Note: the PDK is modified. The flow below ran on ASAP7 with modified .lib files, in which the cells' delays, pin capacitances and power were randomly rescaled. The results are therefore not those of the original ASAP7. The other PDK files (.lef, .gds, wire RC) are unchanged.

===== config.mk =====
export PLATFORM = asap7
export DESIGN_NAME = mem_arbiter
export DESIGN_NICKNAME = d
export VERILOG_FILES = /design/src/rtl/mem_arbiter.sv
export SDC_FILE = /design/constraint.sdc
export NUM_CORES = 1
export LEC_CHECK = 0
export BUFFER_PORTS_ARGS = -buffer_cell BUFx2_ASAP7_75t_R
export CELL_PAD_IN_SITES_DETAIL_PLACEMENT = 1
export CELL_PAD_IN_SITES_GLOBAL_PLACEMENT = 1
export CORE_MARGIN = 1
export CORE_UTILIZATION = 25
export CORNER = TC
export CTS_CLUSTER_SIZE = 12
export DETAILED_ROUTE_END_ITERATION = 12
export GPL_TIMING_DRIVEN = 0
export PLACE_DENSITY = 0.82
export SYNTH_ARGS = -nofsm -noshare
export SYNTH_HDL_FRONTEND = slang
export SYNTH_SLANG_ARGS = --single-unit
export TC_NLDM_LIB_FILES = /design/modified/asap7sc7p5t_AO_RVT_TT_nldm_211120.lib /design/modified/asap7sc7p5t_INVBUF_RVT_TT_nldm_220122.lib /design/modified/asap7sc7p5t_OA_RVT_TT_nldm_211120.lib /design/modified/asap7sc7p5t_SIMPLE_RVT_TT_nldm_211120.lib /design/modified/asap7sc7p5t_SEQ_RVT_TT_nldm_220123.lib

===== constraint.sdc =====
# times in ps, capacitances in fF
create_clock -name clk_i -period 220 [get_ports clk_i]
set_input_delay 0 -clock clk_i [delete_from_list [all_inputs] [get_ports clk_i]]
set_output_delay 0 -clock clk_i [all_outputs]
set_load 5 [all_outputs]

===== src/rtl/mem_arbiter.sv =====
// Arbitrates the main-memory word port between I-cache refills and D-cache refills/write-backs.
// Optional macro ARB_RR_EN: round-robin tie-break instead of fixed D-over-I priority.
module mem_arbiter #(
  parameter int LINE_WORDS = 8
) (
  input  logic                          clk_i,
  input  logic                          rst_ni,
  input  logic                          ic_req_i,
  input  logic [31:0]                   ic_addr_i,
  output logic                          ic_rvalid_o,
  output logic                          ic_done_o,
  input  logic                          dc_req_i,
  input  logic                          dc_we_i,
  input  logic [31:0]                   dc_addr_i,
  input  logic [31:0]                   dc_wdata_i,
  output logic                          dc_wready_o,
  output logic                          dc_rvalid_o,
  output logic                          dc_done_o,
  output logic [31:0]                   rdata_o,
  output logic [$clog2(LINE_WORDS)-1:0] beat_o,
  output logic                          busy_o,
  output logic                          mem_req_o,
  output logic                          mem_we_o,
  output logic [31:0]                   mem_addr_o,
  output logic [31:0]                   mem_wdata_o,
  input  logic                          mem_ready_i,
  input  logic [31:0]                   mem_rdata_i,
  output logic [1:0]                    state_o
);

  localparam int BEAT_W   = $clog2(LINE_WORDS);
  localparam int OFFSET_W = BEAT_W + 2;
  localparam logic [BEAT_W-1:0] LAST_BEAT = BEAT_W'(LINE_WORDS - 1);

  typedef enum logic [1:0] {IDLE, GRANT_I, GRANT_D, DONE} state_t;

  // Memory handshake: a beat transfers in any GRANT cycle where mem_req_o and
  // mem_ready_i are both high; every output holds steady while ready is low.

  state_t                 state_q, state_d;
  logic [BEAT_W-1:0]      beat_q;
  logic [31:OFFSET_W]     base_q;
  logic                   we_q;
  logic                   gnt_d_q;
  logic                   pick_d;
  logic                   grant_now;
  logic                   in_grant;
  logic                   unused_addr_bits;

  assign unused_addr_bits = ^{ic_addr_i[OFFSET_W-1:0], dc_addr_i[OFFSET_W-1:0]};
  assign grant_now = (state_q == IDLE) && (dc_req_i || ic_req_i);
  assign in_grant  = (state_q == GRANT_I) || (state_q == GRANT_D);

`ifdef ARB_RR_EN
  logic last_d_q;

  // A tie goes to whichever side was not granted last; reset value means I.
  assign pick_d = dc_req_i && (!ic_req_i || !last_d_q);

  always_ff @(posedge clk_i or negedge rst_ni) begin
    if (!rst_ni) begin
      last_d_q <= 1'b0;
    end else if (grant_now) begin
      last_d_q <= pick_d;
    end
  end
`else
  assign pick_d = dc_req_i;
`endif

  always_ff @(posedge clk_i or negedge rst_ni) begin
    if (!rst_ni) begin
      state_q <= IDLE;
    end else begin
      state_q <= state_d;
    end
  end

  always_comb begin
    state_d = state_q;
    case (state_q)
      IDLE:             if (grant_now) state_d = pick_d ? GRANT_D : GRANT_I;
      GRANT_I, GRANT_D: if (mem_ready_i && beat_q == LAST_BEAT) state_d = DONE;
      DONE:             state_d = IDLE;
      default:          state_d = IDLE;
    endcase
  end

  // Line base, direction and owner are frozen at grant; later input changes are ignored.
  always_ff @(posedge clk_i or negedge rst_ni) begin
    if (!rst_ni) begin
      beat_q  <= '0;
      base_q  <= '0;
      we_q    <= 1'b0;
      gnt_d_q <= 1'b0;
    end else begin
      if (grant_now) begin
        base_q  <= pick_d ? dc_addr_i[31:OFFSET_W] : ic_addr_i[31:OFFSET_W];
        we_q    <= pick_d && dc_we_i;
        gnt_d_q <= pick_d;
      end
      if (in_grant && mem_ready_i) begin
        beat_q <= beat_q + BEAT_W'(1);
      end
    end
  end

  always_comb begin
    mem_req_o   = in_grant;
    mem_we_o    = in_grant && we_q;
    mem_addr_o  = in_grant ? {base_q, beat_q, 2'b00} : 32'h0;
    mem_wdata_o = (state_q == GRANT_D && we_q) ? dc_wdata_i : 32'h0;
    rdata_o     = in_grant ? mem_rdata_i : 32'h0;
    ic_rvalid_o = (state_q == GRANT_I) && mem_ready_i;
    dc_rvalid_o = (state_q == GRANT_D) && !we_q && mem_ready_i;
    dc_wready_o = (state_q == GRANT_D) && we_q && mem_ready_i;
    ic_done_o   = (state_q == DONE) && !gnt_d_q;
    dc_done_o   = (state_q == DONE) && gnt_d_q;
    busy_o      = (state_q != IDLE);
  end

  assign beat_o  = beat_q;
  assign state_o = state_q;

endmodule

===== asap7_excerpts/config.mk =====
# Excerpt of asap7/config.mk
# A value set with ?= is a default, which the design's own settings replace.
export DONT_USE_CELLS          = *x1p*_ASAP7* *xp*_ASAP7*
export DONT_USE_CELLS          += SDF* ICG*
export IO_PLACER_H             ?= M4
export IO_PLACER_V             ?= M5
export MIN_ROUTING_LAYER       ?= M2
export MIN_CLK_ROUTING_LAYER   ?= M4
export MAX_ROUTING_LAYER       ?= M7

===== asap7_excerpts/tech.lef =====
# Excerpt of asap7/lef/asap7_tech_1x_201209.lef
LAYER M2
  TYPE ROUTING ;
  DIRECTION HORIZONTAL ;
  WIDTH 0.018 ;
  PITCH 0.045 0.036 ;
END M2
LAYER M3
  TYPE ROUTING ;
  DIRECTION VERTICAL ;
  PITCH 0.036 ;
  WIDTH 0.018 ;
END M3
LAYER M4
  TYPE ROUTING ;
  DIRECTION HORIZONTAL ;
  PITCH 0.048 ;
  WIDTH 0.024 ;
END M4
LAYER M5
  TYPE ROUTING ;
  DIRECTION VERTICAL ;
  PITCH 0.048 ;
  WIDTH 0.024 ;
END M5
LAYER M6
  TYPE ROUTING ;
  DIRECTION HORIZONTAL ;
  PITCH 0.064 ;
  WIDTH 0.032 ;
END M6
LAYER M7
  TYPE ROUTING ;
  DIRECTION VERTICAL ;
  PITCH 0.064 ;
  WIDTH 0.032 ;
  TYPE ROUTING ;
  DIRECTION VERTICAL ;
END M7
# Excerpt of asap7/lef/asap7sc7p5t_28_R_1x_220121a.lef
SITE asap7sc7p5t
  CLASS CORE ;
  SIZE 0.054 BY 0.270 ;
END asap7sc7p5t

===== asap7_excerpts/setRC.tcl =====
# Excerpt of asap7/setRC.tcl
# Resistance in kohm and capacitance in fF, per um of wire. Final timing uses extracted values instead.
set_layer_rc -layer M2 -resistance 4.62311E-02 -capacitance 1.84542E-01
set_layer_rc -layer M3 -resistance 3.63251E-02 -capacitance 1.53955E-01
set_layer_rc -layer M4 -resistance 2.03083E-02 -capacitance 1.89434E-01
set_layer_rc -layer M5 -resistance 1.93005E-02 -capacitance 1.71593E-01
set_layer_rc -layer M6 -resistance 1.18619E-02 -capacitance 1.76146E-01
set_layer_rc -layer M7 -resistance 1.25311E-02 -capacitance 1.47030E-01
set_wire_rc -signal -resistance 3.23151E-02 -capacitance 1.73323E-01
set_wire_rc -clock -resistance 5.13971E-02 -capacitance 1.44549E-01

===== asap7_excerpts/modified/cells.lib =====
/* modified .lib (not the original values) */
/* An excerpt, not the whole library; the values are the modified ones that the flow read. Cells:
   for some kinds of gate, the type with the most instances after synthesis of run 1. It also covers
   part of the worst setup path after layout of run 1. Some of that path's arcs have their delay
   table, with only the index points near the path's slews and loads. Where several tables fit an
   arc's edges, the slowest sets its delay; tables that set no delay on this path are left out. The
   other tables are samples, cut to their first index points. All files have the units and
   conditions of the first. Everything else is left out. */
/* /design/modified/asap7sc7p5t_AO_RVT_TT_nldm_211120.lib (modified) */
library (asap7sc7p5t_AO_RVT_TT_nldm_211120) {
  delay_model : table_lookup;
  capacitive_load_unit (1,ff);
  leakage_power_unit : "1pW";
  time_unit : "1ps";
  voltage_unit : "1V";
  nom_voltage : 0.7;
  lu_table_template (delay_template_7x7_x1) {
    variable_1 : input_net_transition;
    variable_2 : total_output_net_capacitance;
  }
  power_lut_template (power_template_7x7_x1) {
    variable_1 : input_transition_time;
    variable_2 : total_output_net_capacitance;
  }
  cell (AOI21x1_ASAP7_75t_R) {
    area : 0.11664;
    leakage_power () {
      value : 326.285;
    }
    pin (Y) {
      direction : output;
      function : "(!A1 * !B) + (!A2 * !B)";
      timing () {
        related_pin : "B";
        timing_sense : negative_unate;
        timing_type : combinational;
        when : "(A1 * !A2)";
        cell_rise (delay_template_7x7_x1) {
          index_1 ("5, 10, 20, 40");
          index_2 ("0.36, 0.72, 1.44");
          values ( \
            "9.59417, 11.2009, 14.355", \
            "11.2321, 12.812, 16.0232", \
            "14.254, 16.2199, 19.5362", \
            "18.353, 20.8953, 25.3886" \
          );
        }
      }
      internal_power () {
        related_pin : "B";
        when : "(!A1 * !A2)";
        rise_power (power_template_7x7_x1) {
          index_1 ("5, 10");
          index_2 ("0.36, 0.72, 1.44");
          values ( \
            "0.271413, 0.275636, 0.280789", \
            "0.265266, 0.270518, 0.27527" \
          );
        }
      }
    }
    pin (A1) {
      direction : input;
      capacitance : 1.16815;
    }
    pin (A2) {
      direction : input;
      capacitance : 1.01145;
    }
    pin (B) {
      direction : input;
      capacitance : 1.19109;
    }
  }
}
/* /design/modified/asap7sc7p5t_INVBUF_RVT_TT_nldm_220122.lib (modified) */
library (asap7sc7p5t_INVBUF_RVT_TT_nldm_211120) {
  lu_table_template (delay_template_7x7_x1) {
    variable_1 : input_net_transition;
    variable_2 : total_output_net_capacitance;
  }
  cell (BUFx2_ASAP7_75t_R) {
    area : 0.0729;
    leakage_power () {
      value : 231.924;
    }
    pin (Y) {
      direction : output;
      function : "A";
    }
    pin (A) {
      direction : input;
      capacitance : 0.45948;
    }
  }
  cell (BUFx6f_ASAP7_75t_R) {
    area : 0.1458;
    pin (Y) {
      direction : output;
      function : "A";
      timing () {
        related_pin : "A";
        timing_sense : positive_unate;
        timing_type : combinational;
        cell_fall (delay_template_7x7_x1) {
          index_1 ("5, 10, 20, 40, 80");
          index_2 ("2.88, 5.76, 11.52");
          values ( \
            "16.8071, 19.1906, 23.1759", \
            "18.7469, 21.1324, 25.1258", \
            "22.536, 24.8876, 28.8815", \
            "28.9101, 31.3784, 35.5111", \
            "37.7132, 40.4001, 44.7052" \
          );
        }
      }
    }
    pin (A) {
      direction : input;
      capacitance : 1.03447;
    }
  }
  cell (INVx1_ASAP7_75t_R) {
    area : 0.04374;
    leakage_power () {
      value : 87.4815;
    }
    pin (Y) {
      direction : output;
      function : "!A";
      timing () {
        related_pin : "A";
        timing_sense : negative_unate;
        timing_type : combinational;
        cell_rise (delay_template_7x7_x1) {
          index_1 ("5, 10, 20");
          index_2 ("0.72, 1.44, 2.88");
          values ( \
            "6.28551, 8.95554, 14.1737", \
            "7.91642, 10.5705, 15.7547", \
            "10.5498, 13.8944, 19.2598" \
          );
        }
      }
    }
    pin (A) {
      direction : input;
      capacitance : 0.483544;
    }
  }
}
/* /design/modified/asap7sc7p5t_OA_RVT_TT_nldm_211120.lib (modified) */
library (asap7sc7p5t_OA_RVT_TT_nldm_211120) {
  lu_table_template (delay_template_7x7_x1) {
    variable_1 : input_net_transition;
    variable_2 : total_output_net_capacitance;
  }
  cell (OA211x2_ASAP7_75t_R) {
    area : 0.11664;
    leakage_power () {
      value : 358.088;
    }
    pin (Y) {
      direction : output;
      function : "(A1 * B * C) + (A2 * B * C)";
      timing () {
        related_pin : "B";
        timing_sense : positive_unate;
        timing_type : combinational;
        when : "(A1 * A2 * C)";
        cell_fall (delay_template_7x7_x1) {
          index_1 ("10, 20");
          index_2 ("1.44, 2.88, 5.76");
          values ( \
            "40.1506, 44.5571, 51.5224", \
            "43.748, 48.1333, 55.1458" \
          );
        }
      }
      timing () {
        related_pin : "C";
        timing_sense : positive_unate;
        timing_type : combinational;
        when : "(A1 * A2 * B)";
        cell_fall (delay_template_7x7_x1) {
          index_1 ("5, 10, 20");
          index_2 ("5.76, 11.52");
          values ( \
            "51.7921, 63.4272", \
            "53.5915, 65.2305", \
            "57.3212, 69.0735" \
          );
        }
      }
    }
    pin (A1) {
      direction : input;
      capacitance : 0.522258;
    }
    pin (A2) {
      direction : input;
      capacitance : 0.553092;
    }
    pin (B) {
      direction : input;
      capacitance : 0.421379;
    }
    pin (C) {
      direction : input;
      capacitance : 0.432766;
    }
  }
}
/* /design/modified/asap7sc7p5t_SIMPLE_RVT_TT_nldm_211120.lib (modified) */
library (asap7sc7p5t_SIMPLE_RVT_TT_nldm_211120) {
  lu_table_template (delay_template_7x7_x1) {
    variable_1 : input_net_transition;
    variable_2 : total_output_net_capacitance;
  }
  power_lut_template (power_template_7x7_x1) {
    variable_1 : input_transition_time;
    variable_2 : total_output_net_capacitance;
  }
  cell (AND2x2_ASAP7_75t_R) {
    area : 0.08748;
    leakage_power () {
      value : 350.499;
    }
    pin (Y) {
      direction : output;
      function : "(A * B)";
      timing () {
        related_pin : "A";
        timing_sense : positive_unate;
        timing_type : combinational;
        cell_rise (delay_template_7x7_x1) {
          index_1 ("5, 10");
          index_2 ("1.44, 2.88, 5.76");
          values ( \
            "19.8178, 23.4722, 29.8214", \
            "21.0531, 24.6965, 31.0701" \
          );
        }
      }
      internal_power () {
        related_pin : "B";
        rise_power (power_template_7x7_x1) {
          index_1 ("5, 10");
          index_2 ("1.44, 2.88");
          values ( \
            "0.281906, 0.294669", \
            "0.276461, 0.289084" \
          );
        }
      }
    }
    pin (A) {
      direction : input;
      capacitance : 0.420494;
    }
    pin (B) {
      direction : input;
      capacitance : 0.4579;
    }
  }
  cell (NAND2x1_ASAP7_75t_R) {
    area : 0.08748;
    leakage_power () {
      value : 138.678;
    }
    pin (Y) {
      direction : output;
      function : "(!A) + (!B)";
      timing () {
        related_pin : "A";
        timing_sense : negative_unate;
        timing_type : combinational;
        cell_rise (delay_template_7x7_x1) {
          index_1 ("5, 10");
          index_2 ("0.72, 1.44");
          values ( \
            "13.2827, 17.0769", \
            "15.4784, 19.3971" \
          );
        }
      }
    }
    pin (A) {
      direction : input;
      capacitance : 1.04959;
    }
    pin (B) {
      direction : input;
      capacitance : 1.04975;
    }
  }
  cell (NOR2x1_ASAP7_75t_R) {
    area : 0.08748;
    leakage_power () {
      value : 119.812;
    }
    pin (Y) {
      direction : output;
      function : "(!A * !B)";
      timing () {
        related_pin : "A";
        timing_sense : negative_unate;
        timing_type : combinational;
        cell_rise (delay_template_7x7_x1) {
          index_1 ("5, 10");
          index_2 ("0.72, 1.44");
          values ( \
            "7.88173, 10.2644", \
            "9.15863, 11.5601" \
          );
        }
      }
    }
    pin (A) {
      direction : input;
      capacitance : 0.851156;
    }
    pin (B) {
      direction : input;
      capacitance : 0.864603;
    }
  }
  cell (OR3x1_ASAP7_75t_R) {
    area : 0.08748;
    leakage_power () {
      value : 152.131;
    }
    pin (Y) {
      direction : output;
      function : "(A) + (B) + (C)";
      timing () {
        related_pin : "A";
        timing_sense : positive_unate;
        timing_type : combinational;
        cell_rise (delay_template_7x7_x1) {
          index_1 ("5, 10");
          index_2 ("0.72, 1.44");
          values ( \
            "16.2317, 19.9653", \
            "18.2761, 22.0026" \
          );
        }
      }
    }
    pin (A) {
      direction : input;
      capacitance : 0.615169;
    }
    pin (B) {
      direction : input;
      capacitance : 0.575184;
    }
    pin (C) {
      direction : input;
      capacitance : 0.575482;
    }
  }
  cell (TIEHIx1_ASAP7_75t_R) {
    area : 0.04374;
    leakage_power () {
      value : 1.37663;
    }
    pin (H) {
      direction : output;
      function : "1";
    }
  }
  cell (XNOR2x2_ASAP7_75t_R) {
    area : 0.16038;
    leakage_power () {
      value : 435.228;
    }
    pin (Y) {
      direction : output;
      function : "(A * B) + (!A * !B)";
      timing () {
        related_pin : "A";
        timing_sense : positive_unate;
        timing_type : combinational;
        when : "B";
        cell_rise (delay_template_7x7_x1) {
          index_1 ("5, 10");
          index_2 ("1.44, 2.88, 5.76");
          values ( \
            "16.9815, 19.8474, 24.769", \
            "17.8769, 20.7424, 25.665" \
          );
        }
      }
    }
    pin (A) {
      direction : input;
      capacitance : 0.787851;
    }
    pin (B) {
      direction : input;
      capacitance : 0.761682;
    }
  }
}
/* /design/modified/asap7sc7p5t_SEQ_RVT_TT_nldm_220123.lib (modified) */
library (asap7sc7p5t_SEQ_RVT_TT_nldm_220123) {
  lu_table_template (delay_template_7x7) {
    variable_1 : input_net_transition;
    variable_2 : total_output_net_capacitance;
  }
  power_lut_template (passive_power_template_7x1) {
    variable_1 : input_transition_time;
  }
  cell (DFFASRHQNx1_ASAP7_75t_R) {
    area : 0.37908;
    leakage_power () {
      value : 649.249;
    }
    pin (QN) {
      direction : output;
      function : "IQN";
      timing () {
        related_pin : "CLK";
        timing_sense : non_unate;
        timing_type : rising_edge;
        cell_fall (delay_template_7x7) {
          index_1 ("20, 40, 80");
          index_2 ("0.72, 1.44");
          values ( \
            "63.1237, 69.5386", \
            "69.3475, 75.7701", \
            "78.3663, 84.8101" \
          );
        }
      }
    }
    pin (CLK) {
      direction : input;
      capacitance : 0.490673;
      internal_power () {
        when : "(!D * !RESETN * !SETN * !QN)";
        rise_power (passive_power_template_7x1) {
          index_1 ("5, 10");
          values ( \
            "0.259004, 0.256185" \
          );
        }
      }
    }
    pin (D) {
      direction : input;
      capacitance : 0.59538;
    }
    pin (RESETN) {
      direction : input;
      capacitance : 0.784177;
    }
    pin (SETN) {
      direction : input;
      capacitance : 1.14422;
    }
    ff (IQN,IQNN) {
      clear : "!SETN";
      clocked_on : "CLK";
      next_state : "!D";
      preset : "!RESETN";
    }
  }
}

# results with the modified .lib
## Word-level counts from Yosys, hierarchy flattened

Index checks and enable logic that the tools add are counted.

| cells by class | value |
|---|---|
| multiplexer cells | 8 |
| eq/ne operators | 6 |
| reduce and logical (&&, ||, !) cells | 20 |
| add/subtract/negate cells | 1 |

Operator list:

| operator | count |
|---|---|
| 32-bit two-way mux | 3 |
| 27-bit two-way mux | 1 |
| 1-bit logical AND | 12 |
| 2-bit two-way mux | 3 |
| 2-bit case mux with 3 select lines | 1 |
| 2-bit == test (second input constant) | 2 |
| 2-bit != test (second input constant) | 2 |
| 3-bit by 1-bit adder with 3-bit output (second input constant) | 1 |
| 3-bit == test (second input constant) | 1 |
| 2-bit by 1-bit == test with 1-bit output (second input constant) | 1 |
| 1-bit logical NOT | 2 |
| 2-bit logical NOT | 1 |
| 1-bit logical OR | 2 |
| 2-bit AND reduction | 1 |
| 2-bit nonzero test | 1 |
| 2-bit OR reduction | 1 |

| word-level totals | value |
|---|---|
| output and inout port bits | 109 |
| input port bits | 134 |
| logic and storage cells | 40 |
| register bits after elaboration | 34 |

## Depth between registers and ports, before layout

Gate-level depths: netlist of run 1.

| logic depth | value |
|---|---|
| word-level depth | 4 |
| mapped depth | 6 |
| mapped depth without buffers | 4 |

## Worst setup path before layout of run 1

No wires, ideal clock.

| path | value |
|---|---|
| path kind | reg2reg |
| from | register state_q[1] (netlist: state_o[1]) |
| to | register base_q[10] (netlist bit) |
| library setup time | 31.1 ps |
| stages on the path, launching flop included | 6 |
| period minus slack after synthesis | 247.5 ps |
| arrival time | 216.4 ps |
| data required time | 188.9 ps |
| setup slack | -27.5 ps |
| buffers on the path | 2 |
| path through | DFFASRHQNx1 -> BUFx6f -> OA211x2 -> BUFx6f -> OA211x2 -> AOI21x1 |

| on the way | value |
|---|---|
| longest elaborated chain between the ends | 2 |

RTL lines:

| element | line | source |
|---|---|---|
| from (decl) | 40 | `state_t state_q, state_d;` |
| from (signal assigned) | 75 | `state_q <= state_d;` |
| 2-bit logical NOT | 51 | `assign grant_now = (state_q == IDLE) && (dc_req_i \|\| ic_req_i);` |
| 1-bit logical AND | 51 |  |
| to (signal assigned) | 98 | `base_q <= pick_d ? dc_addr_i[31:OFFSET_W] : ic_addr_i[31:OFFSET_W];` |
| to (decl) | 42 | `logic [31:OFFSET_W] base_q;` |

Every way passes these cells.
A chain may end at the register's enable or synchronous reset.

## Worst setup path after layout of run 1

| path | value |
|---|---|
| from | register state_q[0] (netlist: state_o[0]) |
| to | register base_q[31] (netlist bit) |

The elaborated chain is that of the path after synthesis.

## The excerpt's cells in the synthesized netlist of run 1

Instances and area:

| cell type | count | area of all instances (um^2) |
|---|---|---|
| AND2x2 | 73 | 6.386 |
| INVx1 | 36 | 1.575 |
| DFFASRHQNx1 | 34 | 12.889 |
| AOI21x1 | 29 | 3.383 |
| OA211x2 | 28 | 3.266 |
| NOR2x1 | 28 | 2.449 |
| NAND2x1 | 27 | 2.362 |
| BUFx2 | 17 | 1.239 |
| BUFx6f | 4 | 0.583 |
| XNOR2x2 | 3 | 0.481 |
| OR3x1 | 1 | 0.087 |
| TIEHIx1 | 1 | 0.044 |
| other types (10) | 18 | 1.735 |
| all cells | 299 | 36.479 |

## Worst setup path after layout of run 1, arc by arc

With extracted wires. A load is pins plus wire; the timer also models wire resistance, so a delay can differ from the table's value at that load.

| start of the path | value |
|---|---|
| path kind | reg2reg |
| launch clock arrival | 57.0 ps |

Arc by arc:

| cell type | arc | transitions | input wire delay (ps) | input slew (ps) | fanout | load capacitance (fF) | cell delay (ps) |
|---|---|---|---|---|---|---|---|
| DFFASRHQNx1 | CLK to QN | rise to fall | 0.0 | 22.2 | 1 | 1.19 | 67.9 |
| BUFx6f | A to Y | fall to fall | 0.1 | 27.7 | 3 | 3.37 | 25.3 |
| BUFx6f | A to Y | fall to fall | 0.2 | 9.6 | 4 | 3.43 | 18.9 |
| OA211x2 | C to Y | fall to fall | 0.4 | 9.3 | 4 | 5.90 | 53.2 |
| BUFx6f | A to Y | fall to fall | 1.2 | 34.0 | 10 | 6.05 | 29.4 |
| OA211x2 | B to Y | fall to fall | 0.9 | 13.7 | 1 | 1.68 | 42.1 |
| AOI21x1 | B to Y | fall to rise | 0.2 | 17.8 | 1 | 0.97 | 16.6 |

| at the end point | value |
|---|---|
| arrival time | 313.7 ps |
| data required time | 258.0 ps |
| setup slack | -55.7 ps |

# results with the modified .lib
==> impl_metrics.toml, run 1 <==
[placement]
dp_hpwl_mm = 1.14
place_inst = 650
dp_slack_ps = -46.9
gp_congestion = 0.695
io_buffers = 229

[clocking]
htreeDepth = 2
clk_pin_slew_ps = 22
root_buffer = "BUFx4"
cts_tree = "done"
max-clock-path-buffers = 2
worstSkewPairLatency_ps = 58
cts_buffers = 5
cts.sinks = 34

[sta]
fin_ws_ps = -55.7
hold_viol = 0
clock_skew_ps = 3.08
report.final.slew_viol_count = 0
tightest_slew_ps = 167
clock.fmax_mhz = 3630
slew_headroom_pct = 47.8
setup-violations-final = 130
grt_setup_unrepaired = "yes"
fin_tns_setup_ps = -5543
finalCriticalPeriod_ps = 276
min_period_over_period_pct = 125

[yosys]
synth.avg_cell_area_um2 = 0.122
synth_warnings = 1
mappedNetlistArea_um2 = 36.5
synth.distinct_cells = 22
synth_seq_cells = 34
ys_seq_area_share_pct = 35.3
syn_inst = 299

[global_route]
grt_max_degree = 35
grt_pass1_wl_mm = 2.56
grt_pass1_vias = 4572
grt_usage_pct = 10.5
globalRoute.totalOverflow = 0

[critical_path]
startpoint_type = "flip-flop"
endpoint_kind = "flip-flop"
cp_max_fo = 10
critical_path_arrival_ps = 314
critical_path_required_ps = 258
worstSetupPathType = "reg -> reg"

[drt]
totalWireLength_mm = 1.87
viasPerCell = 5.86
wire_per_inst_um = 2.42
route.layer.m2.wl_um = 596
wl_m3_um = 964
postRouteAntennaNets = 0
drcViolationCount = 0
vias = 4516
dr.first_iter.drc_count = 71
firstDrtPassIters = 3
m4_length_um = 181

[status]
outcome = "finished with violations"
violations = "setup timing"

[cells_and_area]
mostFrequentLayoutCells = "BUFx2, BUFx6f, AND2x2"
nFillCells = 1054
layout_commonest_cell = "BUFx2"
finalNonFillerCells = 770
syn_to_final_growth_pct = 115
final_nets = 816
antenna_cells = 0
drive_above_1_share_pct = 71.4

[power_and_ir_drop]
p_clk_share_pct = 4.2
p_leak_nw = 156
p_per_area_mw_per_mm2 = 47000
seq_power_share_pct = 10.8
swShare_pct = 38.8
p_total_mw = 3.68
switchingPower_mw = 1.43
p_int_mw = 2.25
irDropWorstVdd_v = 0.0106
pwr-share-comb_pct = 85.0

[die]
die_area_um2 = 198
num_rows = 44
die_y_um = 14.1
pin_count = 243
die_w_um = 14.1
core-area_um2 = 143
initial_utilization_pct = 25.5

[job]
drv_cap = 0

[min_path]
hp-class = "in -> reg"
-- final cells by class --
type	instances	area (um2)	share of cell area [%]
Multi-Input combinational cell	202	21.6	27.5
Clock inverter	1	0.0583	0.0744
Timing Repair Buffer	341	33.7	43.0
Clock buffer	6	0.831	1.06
Buffer	25	3.44	4.39
Tie cell	36	1.57	2.01
Tap cell	88	2.57	3.28
Sequential cell	34	12.9	16.4
Inverter	37	1.72	2.20
-- cells by family after synthesis --
family | synth area share (%)
xor gates and xnor gates | 1.32
AOI/OAI and AO/OA | 19.9
other | 0.240
and+or+nand+nor | 32.7
buffers and inverters | 10.5
DFF | 35.3
-- through the flow --
step	util (%)	instance area [um2]	hold WS [ps]
finish	54.8	78.4	1.58
global route	54.8	78.4	0.588
CTS	52.7	75.4	0.264
detailed placement	40.8	58.4	30.5
global placement	40.8	58.4	30.9
floorplan	-	39.1	-23.3
-- critical path: stages (launching register included) --
cell and delay (ps):
DFFASRHQNx1 68, BUFx6f 25, BUFx6f 19, OA211x2 53
BUFx6f 29, OA211x2 42, AOI21x1 17
-- final timing paths --
kind                               start    endpoint  slack [ps]  cells past startpoint
min                        ic_addr_i[29]  base_q[29]           2                      5
max reg2reg                   state_o[0]  base_q[31]         -56                      6
max                           state_o[0]  base_q[31]         -56                      6
max in group asynchronous         rst_ni     gnt_d_q         168                      4
min reg2reg                   base_q[10]  base_q[10]          65                      1
min in group asynchronous         rst_ni  base_q[16]          13                      4
-- sequential cells by signal, indices dropped and copies added (netlist names) --
signal and flops:
base_q 27, state_o 2, we_q 1, beat_o 3
gnt_d_q 1
-- Yosys cell counts --
library cell  instances  area share [%]
NOR2x1               28             6.7
AND3x1                5             1.2
NAND2x1              27             6.5
TIEHIx1               1            0.12
BUFx6f                4             1.6
XNOR2x2               3             1.3
AOI21x1              29             9.3
TIELOx1               1            0.12
AO32x1                1            0.32
INVx1                36             4.3
OA211x2              28             9.0
INVx2                 1            0.16
BUFx4f                1            0.32
OR3x1                 1            0.24
DFFASRHQNx1          34              35
AO21x1                1            0.24
AO221x1               2            0.80
BUFx2                17             3.4
AND2x2               73              18
OAI21x1               1            0.32
AND4x1                2            0.56
BUFx3                 3            0.72
-- power groups by stage --
stage	clock network [mW]	registers (mW)	logic [mW]
4_1_cts	0.154	0.396	2.87
3_5_place_dp	0	0.402	2.03
5_1_grt	0.159	0.406	3.20
6_report	0.153	0.399	3.13
3_3_place_gp	0	0.399	2.01
2_1_floorplan	0	0.392	1.47
-- per-layer routing --
metal | part of all wire (%) | track usage (%) | vias to the layer above
M5 | 6.6 | 4.41 | 0
M4 | 9.7 | 3.64 | 112
M6 | 0 | 0 | 0
M1 | - | - | 1669
M2 | 32 | 19.0 | 2375
M3 | 52 | 23.7 | 360
M7 | 0 | 0 | -
-- timing repair --
action	4_1_cts	5_1_grt
resized for setup	291	52
pin swaps	3	4
endpoints found under the hold margin	68	0
setup buffers	10	8
cloned	3	4
endpoints found under the setup margin	130	133
hold buffers	88	0
Note: power is estimated with default switching activity, not from simulation.
==> run 2: changes to the inputs <==
--- a/config.mk
+++ b/config.mk
@@ -9,12 +9,12 @@
 export CELL_PAD_IN_SITES_DETAIL_PLACEMENT = 1
 export CELL_PAD_IN_SITES_GLOBAL_PLACEMENT = 1
 export CORE_MARGIN = 1
-export CORE_UTILIZATION = 25
+export CORE_UTILIZATION = 30
 export CORNER = TC
 export CTS_CLUSTER_SIZE = 12
 export DETAILED_ROUTE_END_ITERATION = 12
 export GPL_TIMING_DRIVEN = 0
-export PLACE_DENSITY = 0.82
+export PLACE_DENSITY = 0.92
 export SYNTH_ARGS = -nofsm -noshare
 export SYNTH_HDL_FRONTEND = slang
 export SYNTH_SLANG_ARGS = --single-unit
==> constraint.sdc (replaced) <==
# times in ps, capacitances in fF
create_clock -name clk_i -period 353 [get_ports clk_i]
set_input_delay 0 -clock clk_i [delete_from_list [all_inputs] [get_ports clk_i]]
set_output_delay 0 -clock clk_i [all_outputs]
set_load 5 [all_outputs]
# results with the modified .lib
==> run 2 against run 1 <==
Combinational power down 60%. The run ends with hold timing unresolved. Non-clock buffer count decreased by 23. Critical endpoint is now rdata_o[10]. Clock power is 53% lower. Critical path depth is 1 higher.
==> impl_metrics.toml, run 2 (synthesis gave the netlist of run 1 again) <==
[clocking]
cts_hold_buffers = 89
clk_pin_slew_ps = 23
max-clock-path-buffers = 2
cts_setup_buffers = 0
root_buffer = "BUFx4"
cts_tree = "done"
worstSkewPairLatency_ps = 57
cts.sinks = 34
cts_buffers = 5
htreeDepth = 2
cts_resized = 0

[sta]
report.final.slew_viol_count = 0
whs_ps = -3.80
min_period_over_period_pct = 91.7
finalCriticalPeriod_ps = 324
setup-violations-final = 0
tightest_slew_ps = 162
clock.fmax_mhz = 3090
hold_viol = 6
grt_setup_unrepaired = "no"
clock_skew_ps = 2.95
slew_headroom_pct = 49.5
fin_tns_setup_ps = 0

[drt]
drcViolationCount = 0
vias = 4127
wire_per_inst_um = 2.01
firstDrtPassIters = 4
dr.first_iter.drc_count = 76
totalWireLength_mm = 1.49
postRouteAntennaNets = 0
viasPerCell = 5.58

[min_path]
hp-class = "in -> async"

[cells_and_area]
fin_util_pct = 54.2
syn_to_final_growth_pct = 75.9
final_nets = 792
largest_reg_flops = 27
fin_area_um2 = 64.2
mostFrequentLayoutCells = "BUFx2, AND2x2, INVx1"
antenna_cells = 0
layout_commonest_cell = "BUFx2"
largest_register = "base_q"
drive_above_1_share_pct = 69.0

[die]
die_w_um = 13.0
pin_count = 243
num_rows = 40
die_y_um = 13.0
core-area_um2 = 118
die_area_um2 = 170
initial_utilization_pct = 30.8

[placement]
gp_congestion = 0.535
io_buffers = 229
place_area_um2 = 57.0
dp_hpwl_mm = 1.14

[global_route]
grt_pass1_vias = 4382
grt_pass1_wl_mm = 2.24
grt_usage_pct = 10.5
grt_max_degree = 35
globalRoute.totalOverflow = 0

[power_and_ir_drop]
p_leak_nw = 106
switchingPower_mw = 0.766
irDropWorstVdd_v = 0.0146
pwr-share-comb_pct = 79.8
p_clk_share_pct = 4.6
p_int_mw = 0.814
p_per_area_mw_per_mm2 = 24600
swShare_pct = 48.5
seq_power_share_pct = 15.6

[critical_path]
critical_path_required_ps = 353
reg2regPathDepth = 6
critical_path_arrival_ps = 324
r2r-start = "state_o[1]"
endpoint_kind = "output pin"
worst-r2r-setup-slack_ps = 68
r2r-end = "base_q[19]"
worstSetupPathType = "reg -> out"
cp_max_fo = 10
startpoint_type = "flip-flop"

[job]
drv_cap = 0

[status]
outcome = "finished with violations"
violations = "hold timing"
[run 2: layout make-up]
type / count / area [um2]
fill: 1031 / 54.2
timing repair buffer: 318 / 23.2
multi-input combinational: 201 / 19.7
sequential: 34 / 12.9
tap: 80 / 2.33
buffer: 25 / 2.20
inverter: 37 / 1.63
tie: 36 / 1.57
clock buffer: 5 / 0.510
clock inverter: 3 / 0.175
[run 2: routing by layer]
layer / track usage [%] / part of all wire, % / routed length [um] / up-vias
M2: 18.8 / 31 / 461 / 2074
M5: 3.61 / 6.9 / 102 / 0
M1: - / - / - / 1620
M7: 0 / 0 / 0 / -
M3: 23.6 / 48 / 716 / 326
M4: 4.86 / 14 / 204 / 107
M6: 0 / 0 / 0 / 0
[run 2: per-stage QoR]
stage / hold slack (ps) / cells / worst slack [ps] / total power, mW
2_1_floorplan: -23.3 / 333 / 106 / 1.11
3_3_place_gp: 30.7 / 642 / 89.3 / 1.45
3_5_place_dp: 31.8 / 642 / 88.0 / 1.46
4_1_cts: 0.248 / 739 / 28.5 / 1.59
5_1_grt: 1.24 / 739 / 17.1 / 1.63
6_report: -3.80 / 739 / 29.3 / 1.58
[run 2: worst max path at each step]
stage                              to  depth (start not counted)  startpoint  slack [ps]
after floorplan            base_q[10]                          5  state_o[1]         106
after global placement     base_q[21]                          5  state_o[1]          89
after detailed placement   base_q[21]                          5  state_o[1]          88
after CTS                 rdata_o[10]                          7  state_o[0]          29
after global routing       rdata_o[3]                          7  state_o[0]          17
final                     rdata_o[10]                          7  state_o[0]          29
[run 2: power by group through the flow]
| stage | Clock [mW] | Combinational (mW) | Sequential, mW |
|---|---|---|---|
| detailed placement | 0 | 1.21 | 0.251 |
| global placement | 0 | 1.20 | 0.249 |
| global route | 0.0768 | 1.30 | 0.251 |
| CTS | 0.0730 | 1.27 | 0.247 |
| finish | 0.0723 | 1.26 | 0.247 |
| floorplan | 0 | 0.862 | 0.244 |
[run 2: critical path, stage by stage, from the launching register on]
cell	delay, ps
DFFASRHQNx1	64
BUFx4f	26
XNOR2x2	40
INVx2	15
BUFx3	28
BUFx2	35
AND2x2	26
BUFx2	29
==> run 3: changes to the inputs <==
--- a/config.mk
+++ b/config.mk
@@ -5,14 +5,14 @@
 export SDC_FILE = /design/constraint.sdc
 export NUM_CORES = 1
 export LEC_CHECK = 0
-export BUFFER_PORTS_ARGS = -buffer_cell BUFx2_ASAP7_75t_R
 export CELL_PAD_IN_SITES_DETAIL_PLACEMENT = 1
 export CELL_PAD_IN_SITES_GLOBAL_PLACEMENT = 1
 export CORE_MARGIN = 1
-export CORE_UTILIZATION = 30
+export CORE_UTILIZATION = 47
 export CORNER = TC
 export CTS_CLUSTER_SIZE = 12
 export DETAILED_ROUTE_END_ITERATION = 12
+export DONT_BUFFER_PORTS = 1
 export GPL_TIMING_DRIVEN = 0
 export PLACE_DENSITY = 0.92
 export SYNTH_ARGS = -nofsm -noshare
# results with the modified .lib
==> run 3 against run 2 <==
The flow still finishes with violations (hold timing). Cell count decreased by 25%. First-iteration DRC count is 22% lower. Non-clock buffer count decreased by 172. Via count fell by 10%. Final area decreased by 20%. Maximum frequency increased by 2.1%. Power fell by 9.9%. Clock-buffer cell count is 1 higher. Combinational power is 14% lower. Critical path type unchanged. Highest routed layer unchanged.
==> impl_metrics.toml, run 3 (synthesis gave the netlist of run 1 again) <==
[cells_and_area]
nFillCells = 693
layout_commonest_cell = "BUFx2"
antenna_cells = 0
largest_reg_flops = 27
mostFrequentLayoutCells = "BUFx2, AND2x2, INVx1"
fin_util_pct = 67.9
syn_to_final_growth_pct = 40.6
multi_input_area_um2 = 19.7
largest_register = "base_q"
final_nets = 620
seq_area_um2 = 12.9
drive_above_1_share_pct = 58.3

[min_path]
hp-class = "in -> async"

[power_and_ir_drop]
irDropWorstVdd_v = 0.00797
p_per_area_mw_per_mm2 = 27700
p_leak_nw = 83.5

[drt]
viasPerCell = 6.74
wire_per_inst_um = 2.80
firstDrtPassIters = 4
m4_length_um = 233
route.layer.m2.wl_um = 388
vias = 3715
drcViolationCount = 0
totalWireLength_mm = 1.54
wl_m3_um = 776
postRouteAntennaNets = 0
dr.first_iter.drc_count = 59

[critical_path]
r2r-start = "state_o[1]"
critical_path_arrival_ps = 317
critical_path_required_ps = 353
startpoint_type = "flip-flop"
endpoint_kind = "output pin"
worstSetupPathType = "reg -> out"
r2r-end = "base_q[31]"
cp_max_fo = 10
worst-r2r-setup-slack_ps = 45
reg2regPathDepth = 7

[status]
outcome = "finished with violations"
violations = "hold timing"

[die]
core-area_um2 = 75.6
die_w_um = 10.8
pin_count = 243
initial_utilization_pct = 48.3
die_area_um2 = 117
die_y_um = 10.8
num_rows = 32

[placement]
gp_congestion = 0.542
dp_hpwl_um = 866
io_buffers = 0

[clocking]
worstSkewPairLatency_ps = 55
cts_resized = 0
cts_setup_buffers = 0
cts.sinks = 34
max-clock-path-buffers = 2
clk_pin_slew_ps = 46
cts_buffers = 5
root_buffer = "BUFx2"
cts_tree = "done"
htreeDepth = 2

[sta]
clock_skew_ps = 3.65
setup-violations-final = 0
report.final.slew_viol_count = 0
tightest_slew_ps = 169
hold_viol = 8
whs_ps = -4.11
grt_setup_unrepaired = "no"
finalCriticalPeriod_ps = 317
fin_tns_setup_ps = 0
clock.fmax_mhz = 3150
min_period_over_period_pct = 89.8
slew_headroom_pct = 47.1

[global_route]
grt_pass1_vias = 3530
grt_max_degree = 35
globalRoute.totalOverflow = 0
grt_pass1_wl_mm = 1.86
grt_usage_pct = 13.2

[job]
drv_cap = 0
[run 3: cell count changes in the layout (fill, tap and decap cells not counted), sizes merged]
| cell | before | now |
|---|---|---|
| BUF | 348 | 177 |
| INV | 40 | 39 |
[run 3: critical path, cell delays in order, from the launching register on]
cell and delay (ps):
DFFASRHQNx1 69, BUFx4f 26, XNOR2x2 41, INVx2 16, BUFx3 29, BUFx3 37, AND2x2 39
[run 3: metrics by stage]
stage / std cells / setup WS, ps / power [mW] / area [um2] / hold WS, ps
after floorplan: 333 / 106 / 1.11 / 38.0 / -23.3
after global placement: 397 / 91.2 / 1.17 / 39.8 / -22.7
after detailed placement: 397 / 89.4 / 1.18 / 39.8 / -22.9
after CTS: 506 / 41.2 / 1.36 / 48.0 / -39.6
after global routing: 551 / 25.2 / 1.46 / 51.3 / -2.53
final: 551 / 35.9 / 1.42 / 51.3 / -4.11
[run 3: metal layers]
| metal | up-vias | global-route usage (%) | part of all wire [%] |
|---|---|---|---|
| M1 | 1276 | - | - |
| M2 | 1892 | 21.1 | 25 |
| M3 | 413 | 29.7 | 50 |
| M4 | 134 | 6.81 | 15 |
| M5 | 0 | 6.56 | 9.4 |
| M6 | 0 | 0 | 0 |
| M7 | - | 0 | 0 |
[run 3: worst max path at each step]
stage,from,to,depth (start not counted),slack (ps)
floorplan,state_o[1],base_q[10],5,106
global placement,state_o[1],base_q[22],5,91
detailed placement,state_o[1],base_q[22],5,89
CTS,state_o[0],rdata_o[17],6,41
global route,state_o[0],rdata_o[11],6,25
finish,state_o[0],rdata_o[17],6,36
[run 3: what timing repair did]
action | in CTS | in global routing
hold endpoints to repair | 68 | 25
hold buffers | 101 | 45
setup endpoints to repair | 0 | 0
[run 3: final cells by class]
type	instances	area share, %
Clock buffer	6	1.34
Multi-Input combinational cell	201	38.3
Tie cell	36	3.07
Sequential cell	34	25.1
Buffer	25	4.29
Timing Repair Buffer	146	20.7
Inverter	37	3.18
Clock inverter	2	0.284
Tap cell	64	3.64
[run 3: power breakdown]
part	total [mW]	switching (mW)	internal (mW)
combinational	1.08	0.661	0.422
sequential	0.252	0.0538	0.198
clock	0.0887	0.0451	0.0436
